--- config.mk ---
export PLATFORM = ihp-sg13g2
export DESIGN_NAME = ps2_key_source
export DESIGN_NICKNAME = d
export VERILOG_FILES = /design/src/rtl/ps2_key_source.sv
export SDC_FILE = /design/constraint.sdc
export NUM_CORES = 1
export LEC_CHECK = 0
export BUFFER_PORTS_ARGS = -buffer_cell sg13g2_buf_2
export CORE_MARGIN = 17
export CORE_UTILIZATION = 50
export DETAILED_ROUTE_END_ITERATION = 16
export PLACE_DENSITY_LB_ADDON = 0.3
export SETUP_SLACK_MARGIN = 0.02
export SLEW_MARGIN = 40
export SYNTH_ARGS = -nofsm -noshare
export SYNTH_HDL_FRONTEND = slang
export SYNTH_SLANG_ARGS = --single-unit
--- constraint.sdc ---
create_clock -name Clk -period 1.5 [get_ports Clk]
set_input_delay 0.15 -clock Clk [delete_from_list [all_inputs] [get_ports Clk]]
set_output_delay 0.15 -clock Clk [all_outputs]
set_load 0.02 [all_outputs]
--- src/rtl/ps2_key_source.sv ---
// ---------------------------------------------------------------------------
// ps2_key_source
//
// Receives scancodes from the single PS/2 keyboard shared by both players and
// turns them into the two held-key slots read by the game-control FSM. The
// slots carry USB-HID usage codes, so the FSM's space-to-start check and the
// per-player move logic see the same values the USB keyboard path produced.
//
// Pipeline:
//   ps2_clk/ps2_data -> synchronisers -> falling-edge detect -> 11-bit frame
//   deserialiser (start, 8 data LSB first, odd parity, stop) -> set-2
//   make/break decoder -> per-player slot update.
//
// Ports:
//   Clk         system clock
//   Reset       synchronous, active-high reset
//   ps2_clk     raw PS/2 clock from the keyboard (asynchronous)
//   ps2_data    raw PS/2 data from the keyboard (asynchronous)
//   keycode     player-1 held key (W/A/S/D/space) as HID code, 0x00 if none
//   keycode2    player-2 held key (arrows/Enter) as HID code, 0x00 if none
//   byte_valid  one-cycle pulse for every frame that passes parity and stop
//   byte_data   last good byte, valid while byte_valid is high
//   frame_err   one-cycle pulse on bad start/stop, bad parity or timeout
//
// Parameters:
//   TIMEOUT_CYCLES  Clk cycles without a PS/2 falling edge before a partial
//                   frame is dropped
//   SYNC_STAGES     synchroniser depth on both PS/2 inputs (2 or more)
// ---------------------------------------------------------------------------
module ps2_key_source #(
  parameter int unsigned TIMEOUT_CYCLES = 50000,
  parameter int unsigned SYNC_STAGES    = 2
) (
  input  logic       Clk,
  input  logic       Reset,
  input  logic       ps2_clk,
  input  logic       ps2_data,
  output logic [7:0] keycode,
  output logic [7:0] keycode2,
  output logic       byte_valid,
  output logic [7:0] byte_data,
  output logic       frame_err
);

  localparam int unsigned     TO_W    = $clog2(TIMEOUT_CYCLES + 1);
  localparam logic [TO_W-1:0] TO_LAST = TO_W'(TIMEOUT_CYCLES - 1);

  // Set-2 prefix and keyboard housekeeping bytes.
  localparam logic [7:0] SC_EXT      = 8'hE0;
  localparam logic [7:0] SC_BRK      = 8'hF0;
  localparam logic [7:0] SC_BAT_OK   = 8'hAA;
  localparam logic [7:0] SC_ACK      = 8'hFA;
  localparam logic [7:0] SC_RESEND   = 8'hFE;
  localparam logic [7:0] SC_ECHO     = 8'hEE;

  typedef enum logic [1:0] {
    DEC_IDLE,     // waiting for a new scancode sequence
    DEC_EXT,      // E0 seen
    DEC_BRK,      // F0 seen
    DEC_EXT_BRK   // E0 F0 seen
  } dec_state_e;

  // -------------------------------------------------------------------------
  // Input synchronisers and falling-edge detect
  // -------------------------------------------------------------------------
  logic [SYNC_STAGES-1:0] clk_sync_q;
  logic [SYNC_STAGES-1:0] data_sync_q;
  logic                   clk_prev_q;
  logic                   ps2_clk_s;
  logic                   ps2_data_s;
  logic                   ps2_fall;

  assign ps2_clk_s  = clk_sync_q[SYNC_STAGES-1];
  assign ps2_data_s = data_sync_q[SYNC_STAGES-1];
  assign ps2_fall   = clk_prev_q & ~ps2_clk_s;

  // Synchronisers reset to the bus idle level (high) so leaving reset can
  // never look like a falling edge; a frame already in flight when Reset
  // drops is only picked up from its next start bit.
  // NOTE: every sequential block uses non-blocking (<=) assignments so all
  // flops update together from the values present before the clock edge.
  always_ff @(posedge Clk) begin
    if (Reset) begin
      clk_sync_q  <= '1;
      data_sync_q <= '1;
      clk_prev_q  <= 1'b1;
    end else begin
      clk_sync_q  <= {clk_sync_q[SYNC_STAGES-2:0], ps2_clk};
      data_sync_q <= {data_sync_q[SYNC_STAGES-2:0], ps2_data};
      clk_prev_q  <= ps2_clk_s;
    end
  end

  // -------------------------------------------------------------------------
  // Frame deserialiser with inactivity timeout
  //
  // bit_cnt_q counts received bits: 0 = waiting for start, 1..8 = data,
  // 9 = parity, 10 = stop. Data and parity shift in from the top, so after
  // the parity bit shift_q[7:0] holds the byte and shift_q[8] the parity.
  // -------------------------------------------------------------------------
  logic [3:0]      bit_cnt_q,    bit_cnt_d;
  logic [8:0]      shift_q,      shift_d;
  logic [TO_W-1:0] to_cnt_q,     to_cnt_d;
  logic            byte_valid_q, byte_valid_d;
  logic [7:0]      byte_data_q,  byte_data_d;
  logic            frame_err_q,  frame_err_d;

  // NOTE: every signal driven here gets a default at the top of the block,
  // so no path through the branches can leave it unassigned (no latches).
  always_comb begin
    bit_cnt_d    = bit_cnt_q;
    shift_d      = shift_q;
    to_cnt_d     = to_cnt_q;
    byte_valid_d = 1'b0;
    byte_data_d  = byte_data_q;
    frame_err_d  = 1'b0;

    if (ps2_fall) begin
      to_cnt_d = '0;
      if (bit_cnt_q == 4'd0) begin
        // A high start bit is line noise or a lost frame: reject it now.
        if (ps2_data_s) frame_err_d = 1'b1;
        else            bit_cnt_d   = 4'd1;
      end else if (bit_cnt_q < 4'd10) begin
        shift_d   = {ps2_data_s, shift_q[8:1]};
        bit_cnt_d = bit_cnt_q + 4'd1;
      end else begin
        // Stop bit: data plus parity must hold an odd number of ones.
        bit_cnt_d = 4'd0;
        if ((^shift_q) && ps2_data_s) begin
          byte_valid_d = 1'b1;
          byte_data_d  = shift_q[7:0];
        end else begin
          frame_err_d = 1'b1;
        end
      end
    end else if (bit_cnt_q != 4'd0) begin
      if (to_cnt_q == TO_LAST) begin
        to_cnt_d    = '0;
        bit_cnt_d   = 4'd0;
        frame_err_d = 1'b1;
      end else begin
        to_cnt_d = to_cnt_q + TO_W'(1);
      end
    end else begin
      to_cnt_d = '0;
    end
  end

  always_ff @(posedge Clk) begin
    if (Reset) begin
      bit_cnt_q    <= 4'd0;
      shift_q      <= '0;
      to_cnt_q     <= '0;
      byte_valid_q <= 1'b0;
      byte_data_q  <= 8'h00;
      frame_err_q  <= 1'b0;
    end else begin
      bit_cnt_q    <= bit_cnt_d;
      shift_q      <= shift_d;
      to_cnt_q     <= to_cnt_d;
      byte_valid_q <= byte_valid_d;
      byte_data_q  <= byte_data_d;
      frame_err_q  <= frame_err_d;
    end
  end

  // -------------------------------------------------------------------------
  // Scancode translation (0x00 = not a game key)
  // -------------------------------------------------------------------------
  function automatic logic [7:0] p1_hid(input logic [7:0] sc);
    case (sc)
      8'h1D:   return 8'h1A;  // W
      8'h1C:   return 8'h04;  // A
      8'h1B:   return 8'h16;  // S
      8'h23:   return 8'h07;  // D
      8'h29:   return 8'h2C;  // space
      default: return 8'h00;
    endcase
  endfunction

  function automatic logic [7:0] p2_hid(input logic [7:0] sc, input logic ext);
    if (ext) begin
      case (sc)
        8'h75:   return 8'h52;  // up
        8'h72:   return 8'h51;  // down
        8'h6B:   return 8'h50;  // left
        8'h74:   return 8'h4F;  // right
        default: return 8'h00;  // includes keypad Enter (E0 5A)
      endcase
    end
    return (sc == 8'h5A) ? 8'h28 : 8'h00;  // main Enter
  endfunction

  // -------------------------------------------------------------------------
  // Decoder: classify the incoming byte as a make or break event
  // -------------------------------------------------------------------------
  dec_state_e dec_q;
  logic       ev_make;
  logic       ev_break;
  logic       ev_ext;
  logic [7:0] p1_code;
  logic [7:0] p2_code;
  logic [7:0] keycode_q;
  logic [7:0] keycode2_q;

  always_comb begin
    ev_make  = 1'b0;
    ev_break = 1'b0;
    ev_ext   = 1'b0;
    if (byte_valid_q) begin
      case (dec_q)
        DEC_IDLE: begin
          ev_make = (byte_data_q != SC_EXT)    && (byte_data_q != SC_BRK)  &&
                    (byte_data_q != SC_BAT_OK) && (byte_data_q != SC_ACK)  &&
                    (byte_data_q != SC_RESEND) && (byte_data_q != SC_ECHO);
        end
        DEC_EXT: begin
          ev_make = (byte_data_q != SC_EXT) && (byte_data_q != SC_BRK);
          ev_ext  = 1'b1;
        end
        DEC_BRK: begin
          ev_break = 1'b1;
        end
        default: begin  // DEC_EXT_BRK
          ev_break = 1'b1;
          ev_ext   = 1'b1;
        end
      endcase
    end
  end

  // Player-1 keys only exist without the E0 prefix.
  assign p1_code = ev_ext ? 8'h00 : p1_hid(byte_data_q);
  assign p2_code = p2_hid(byte_data_q, ev_ext);

  // Decoder FSM and slot registers. A frame error (including timeout) drops
  // any half-seen prefix so the next byte is read as a fresh sequence.
  always_ff @(posedge Clk) begin
    if (Reset) begin
      dec_q      <= DEC_IDLE;
      keycode_q  <= 8'h00;
      keycode2_q <= 8'h00;
    end else begin
      if (frame_err_q) begin
        dec_q <= DEC_IDLE;
      end else if (byte_valid_q) begin
        case (dec_q)
          DEC_IDLE: begin
            if      (byte_data_q == SC_EXT) dec_q <= DEC_EXT;
            else if (byte_data_q == SC_BRK) dec_q <= DEC_BRK;
          end
          DEC_EXT: begin
            if      (byte_data_q == SC_BRK) dec_q <= DEC_EXT_BRK;
            else if (byte_data_q != SC_EXT) dec_q <= DEC_IDLE;
          end
          default: dec_q <= DEC_IDLE;
        endcase
      end

      // Make: last pressed key wins its player's slot.
      if (ev_make) begin
        if (p1_code != 8'h00) keycode_q  <= p1_code;
        if (p2_code != 8'h00) keycode2_q <= p2_code;
      end

      // Break: only release the slot if it still holds this key, so letting
      // go of an older key does not cancel a newer one still held.
      if (ev_break) begin
        if ((p1_code != 8'h00) && (keycode_q  == p1_code)) keycode_q  <= 8'h00;
        if ((p2_code != 8'h00) && (keycode2_q == p2_code)) keycode2_q <= 8'h00;
      end
    end
  end

  assign keycode    = keycode_q;
  assign keycode2   = keycode2_q;
  assign byte_valid = byte_valid_q;
  assign byte_data  = byte_data_q;
  assign frame_err  = frame_err_q;

endmodule

==> results of run 1 <==
## where the power goes
group,internal (mW),total (mW),switching (mW)
sequential,2.23,2.23,0.00224
combinational,0.0149,0.0541,0.0392
clock,0.806,1.27,0.463
## layout by cell type (no fill, tap or decap), types with 2 or more instances in the layout
| master | instances |
|---|---|
| tiehi | 62 |
| dfrbpq_1 | 56 |
| nand2_1 | 46 |
| buf_1 | 44 |
| buf_2 | 42 |
| nor2_1 | 29 |
| a21oi_1 | 20 |
| buf_8 | 20 |
| o21ai_1 | 18 |
| and2_1 | 18 |
| a221oi_1 | 17 |
| inv_1 | 16 |
| xnor2_1 | 16 |
| nor3_1 | 14 |
| nand3_1 | 12 |
| nand3b_1 | 11 |
| nand2b_1 | 11 |
| mux2_1 | 11 |
| nor4_1 | 10 |
| xor2_1 | 10 |
| or2_1 | 9 |
| nor2b_1 | 7 |
| nand4_1 | 6 |
| dfrbpq_2 | 6 |
| nand2b_2 | 5 |
| nor4_2 | 5 |
| a22oi_1 | 5 |
| a21o_1 | 5 |
| buf_4 | 4 |
| nor3_2 | 3 |
| dlygate4sd3_1 | 3 |
| or3_1 | 2 |
| a21oi_2 | 2 |
| and4_1 | 2 |
## stage by stage
| stage | hold slack, ps | setup WS, ps |
|---|---|---|
| floorplan | 255 | 46.0 |
| global route | 306 | -53.8 |
| global placement | 269 | -3.19 |
| CTS | 289 | 12.2 |
| finish | 286 | 32.3 |
| detailed placement | 276 | -63.8 |
## repair_timing
action / CTS / global route
endpoints found under the setup margin: 13 / 15
resized for setup: 2 / 33
hold buffers: 3 / 0
pin swaps: 3 / 17
setup buffers: 5 / 23
endpoints found under the hold margin: 5 / 0
## worst max-delay path, stage by stage (launching register included)
cell and delay (ps):
dfrbpq_1 250, nand2b_2 160, nor4_1 270, nand2_1 120, mux2_1 140, nor4_2 140, buf_2 140, a221oi_1 100
## cell type report
| class | instances | area, µm² | share of cell area |
|---|---|---|---|
| clock buffer | 17 | 392 | 0.0486 |
| clock inverter | 2 | 10.9 | 0.00135 |
| inverter | 14 | 76.2 | 0.00945 |
| multi-input combinational | 301 | 3200 | 0.397 |
| sequential | 62 | 3050 | 0.378 |
| tie | 62 | 450 | 0.0558 |
| timing repair buffer | 96 | 887 | 0.110 |
## kinds of logic after synthesis
| group | Yosys count | synth area share |
|---|---|---|
| AND/OR/NAND/NOR | 195 | 0.274 |
| AO/OA/AOI/OAI | 68 | 0.114 |
| flip-flops | 62 | 0.466 |
| buffers and inverters | 33 | 0.0537 |
| XOR/XNOR | 26 | 0.0579 |
| multiplexers | 12 | 0.0337 |
| other | 1 | 0.00111 |
## worst paths after layout
kind | startpoint | end
setup / recovery | byte_data[2] | keycode2[2]
hold / removal | data_sync_q[0] | data_sync_q[1]
setup reg to reg | byte_data[2] | keycode2[2]
hold reg to reg | data_sync_q[0] | data_sync_q[1]
## state kept, by name, summed over array words and instances, names as in the netlist
name / cells
to_cnt_q: 16
shift_q: 9
clk_prev_q: 1
keycode2: 8
dec_q: 2
frame_err: 1
clk_sync_q: 2
keycode: 8
data_sync_q: 2
bit_cnt_q: 4
byte_data: 8
byte_valid: 1
## metal layers
| metal | vias up | wire [µm] |
|---|---|---|
| Metal3 | 112 | 4400 |
| Metal1 | 1694 | - |
| Metal4 | 2 | 592 |
| Metal5 | - | 10 |
| Metal2 | 1445 | 6700 |
==> results.md, run 1 <==
- Cts bufs inserted: 17
- Post-synthesis sequential area ratio: 0.466
- Fin crit period: ~1500 ps
- # diodes: 0
- H-tree levels: 4
- Synth Warn #: 1
- RSZ-0062 raised after global routing: true
- Setup slack, reg-to-reg: ~32 ps
- Post-DRT Antenna Nets: 0
- Layout cell share with drive strength beyond 1: 0.168
- Die extent in y: about 150 µm
- Maximum clock rate: 681 MHz
- Fillers: 618
- DRC: 0
- Core Rows: 29
- Nature of the critical path startpoint: flop
- Worst-case headroom to the max-slew limit: 0.875
- TritonCTS clock tree: built
- Period utilization: 0.978
- Hold path depth: 1
- Seq cells post-synth: slightly above 60
- TAP cells: 0
- Placed cell count: around 500
- GR peak layer: Metal2
- Data required time of the worst path: 1690 ps
- Clock sinks: 62
- Worst VDD drop: between 0.02 and 0.025 V
- Die X: 148 µm
- Pre-Repair DR Iteration Count: 4
- Worst-case clock buffer depth: 2
- Core Util, Final: 0.646
- DPL Wire Length: 8600 µm
- Grt Metal2 use: 0.202
- Root buf cell: buf_4
- Arr. time, crit path: approximately 1700 ps
- First-pass GRT wire length: around 19000 µm
- Main area contributors after synthesis: dfrbpq_1 47%, nand2_1 5.2%, a221oi_1 3.8%, xnor2_1 3.6%, nor2_1 3.3%
- Setup violators final: 0
- GRT overflow: 0
- Mapped Cells: a little under 400
- Overall Global Routing Usage: 0.0737
- Synth top area share: 0.466
- Violated checks: fanout limit
- Metal4 Usage GRT: 0
- Total Neg Setup Slack: 0 ps
- Clock Skew: roughly 3.9 ps
- Post-Layout Inst Area: roughly 0.0081 mm²
- Layout area overhead: 23.7%
- Slew @ Worst Pin: ~310 ps
- Synth top cells by count: 62 x dfrbpq_1, 47 x nand2_1, 30 x nor2_1
- Max-fanout violation count: 1
- Clock-pin slew on the worst setup and hold paths: 30 ps
- Cell area after synthesis: 0.00652 mm²
- Final hold viol count: 0
- GP Congestion: ~0.46
- Number of global-route vias before repair: 3100
- Io pins: 30
- Starting Density: 0.523
- Nets: around 560
- Main synth FF type: dfrbpq_1
- Antenna violations before repair: 0
- Worst min path class: flop to flop
- Power Density: around 440 mW/mm²
- Top cell type by total area after synthesis: dfrbpq_1
- Max-Cap Viols: 0
- R2r worst-path depth: 7
- Core Box Area: between 0.01 and 0.015 mm²
- Status: finished, violations left
- Metal3 Usage GRT: 0.104
- DP Area: 0.00722 mm²
- Avg WL per Cell: approximately 21 µm
- WS Path Type: flop to flop
- Max Slew Vio Count: 0
- Die area: ~0.022 mm²
- Skew-Pair Late Insertion Delay: 330 ps
- Largest net degree at the start of global routing: 17
- Syn avg cell area: about 16 µm²
- Routed vias: around 3300
- Total wire length: 11700 µm
- Vias per cell: about 5.9
- Worst-path fanout max: 7
- Final Non-Filler Cells: roughly 550
- Buffers on Ports: 29
- Most frequent cell after synthesis: dfrbpq_1
- Cell variety after synth: 35
- CP Capture Type: flop
- Final Power: between 3 and 4 mW
- Initial detailed-routing violation count: approximately 250
- Leakage power: 321 nW
(Power assumes the default switching activity.)
==> run 2, diff against run 1 <==
--- a/config.mk
+++ b/config.mk
@@ -6,6 +6,7 @@
 export NUM_CORES = 1
 export LEC_CHECK = 0
 export BUFFER_PORTS_ARGS = -buffer_cell sg13g2_buf_2
+export CORE_ASPECT_RATIO = 0.6
 export CORE_MARGIN = 17
 export CORE_UTILIZATION = 50
 export DETAILED_ROUTE_END_ITERATION = 16
==> results.md, run 2 (same netlist as run 1, synthesis figures left out) <==
- Nets: approximately 560
- DRC: 0
- Status: finished, violations left
- Avg WL per Cell: approximately 23 µm
- Root buf cell: buf_8
- Place WS: -43.0 ps
- Clock Skew: 9.69 ps
- TAP cells: 0
- GP Congestion: around 0.48
- Top flop regs: to_cnt_q (16), shift_q (9)
- Data required time of the worst path: 1640 ps
- Die extent in y: between 100 and 150 µm
- Most frequent cells in the layout: 62 x tiehi, 57 x dfrbpq_1, 49 x buf_1
- Worst-case clock buffer depth: 2
- Total Neg Setup Slack: 0 ps
- Setup violators final: 0
- Post-Layout Inst Area: 0.00842 mm²
- Total wire length: 12700 µm
- Worst-case headroom to the max-slew limit: 0.854
- Buffers on Ports: 29
- Number of global-route vias before repair: about 3300
- Core Rows: 22
- Final setup margin: 41.9 ps
- Max reg flops: 16
- GRT overflow: 0
- Core Util, Final: 0.689
- Core Box Area: about 0.012 mm²
- DP Area: 0.00733 mm²
- Vias per cell: ~5.8
- Placed cell count: 519
- Pre-Repair DR Iteration Count: 4
- Final Non-Filler Cells: roughly 560
- Most common cell after layout, fill and taps aside: tiehi
- Fin crit period: 1460 ps
- WS Path Type: flop to flop
- Post-DRT Antenna Nets: 0
- Arr. time, crit path: around 1600 ps
- Initial detailed-routing violation count: 189
- Final hold viol count: 0
- Biggest register: to_cnt_q
- Layout area overhead: 29.1%
- Period utilization: 0.972
- # diodes: 0
- RSZ-0062 raised after global routing: true
- Skew-Pair Late Insertion Delay: 290 ps
- Largest net degree at the start of global routing: 17
- CP Capture Type: flop
- Clock-pin slew on the worst setup and hold paths: 30 ps
- Worst VDD drop: about 0.03 V
- Io pins: 30
- Clock sinks: 62
- Power Density: around 530 mW/mm²
- Violated checks: fanout limit
- Nature of the critical path startpoint: flop
- Max-fanout violation count: 1
- Die X: 181 µm
- Worst-path fanout max: 8
- First-pass GRT wire length: between 20000 and 25000 µm
- Layout cell share with drive strength beyond 1: 0.171
- Slew @ Worst Pin: about 360 ps
- Maximum clock rate: 686 MHz
- Worst min path class: primary input to flop
- Starting Density: 0.534
- Die area: roughly 0.022 mm²
- Setup slack, reg-to-reg: 40 ps
- Antenna violations before repair: 0
- Overall Global Routing Usage: 0.0776
- Max-Cap Viols: 0
- Leakage power: approximately 300 nW
- TritonCTS clock tree: built
- Routed vias: roughly 3200
- Max Slew Vio Count: 0
- DPL Wire Length: 9180 µm
- H-tree levels: 4
- Cts bufs inserted: 17
run 2: critical path, stage by stage (launching register included):
cell and delay, ps:
dfrbpq_2 210, buf_8 100, nand3b_1 140, nor4_1 150, or3_1 170, buf_1 100, a21oi_2 100, buf_1 90
a21o_1 120, a221oi_1 150
run 2: timing repair:
item / 4_1_cts / 5_1_grt
hold buffers: 0 / 0
setup endpoints to repair: 13 / 20
setup buffers: 5 / 12
pin swaps: 4 / 19
gates resized for setup: 8 / 29
run 2: power by group:
group,internal (mW),switching (mW)
logic,0.0106,0.0400
clock network,1.60,0.612
registers,2.23,0.00225
total,3.84,0.654
run 2: per-layer routing:
layer | wire length, µm | part of all wire | track usage | vias up
Metal4 | 418 | 0.033 | 0 | 0
Metal2 | 6110 | 0.48 | 0.176 | 1430
Metal1 | - | - | - | 1692
Metal5 | 0 | 0 | 0 | -
Metal3 | 6150 | 0.49 | 0.138 | 86
run 2: cell type report:
type / instances / area [µm²]
clock inverters: 2 / 10.9
tie cells: 62 / 450
repair buffers: 97 / 862
clock buffers: 17 / 749
fillers: 552 / 3800
inverters: 14 / 76.2
multi-input cells: 301 / 3220
flip-flops and latches: 62 / 3050
run 2: final timing paths:
path	from	to	cells after the start
setup / recovery	byte_data[3]	keycode2[5]	9
hold / removal	ps2_clk	clk_sync_q[0]	2
setup reg to reg	byte_data[3]	keycode2[5]	9
hold reg to reg	data_sync_q[0]	data_sync_q[1]	1
run 2: metrics by stage:
| step | hold slack, ps | power (mW) |
|---|---|---|
| final | 25.1 | 4.49 |
| after global routing | 13.8 | 4.61 |
| after CTS | 10.2 | 4.52 |
| after detailed placement | 271 | 2.30 |
| after global placement | 270 | 2.30 |
| after floorplan | 255 | 2.29 |
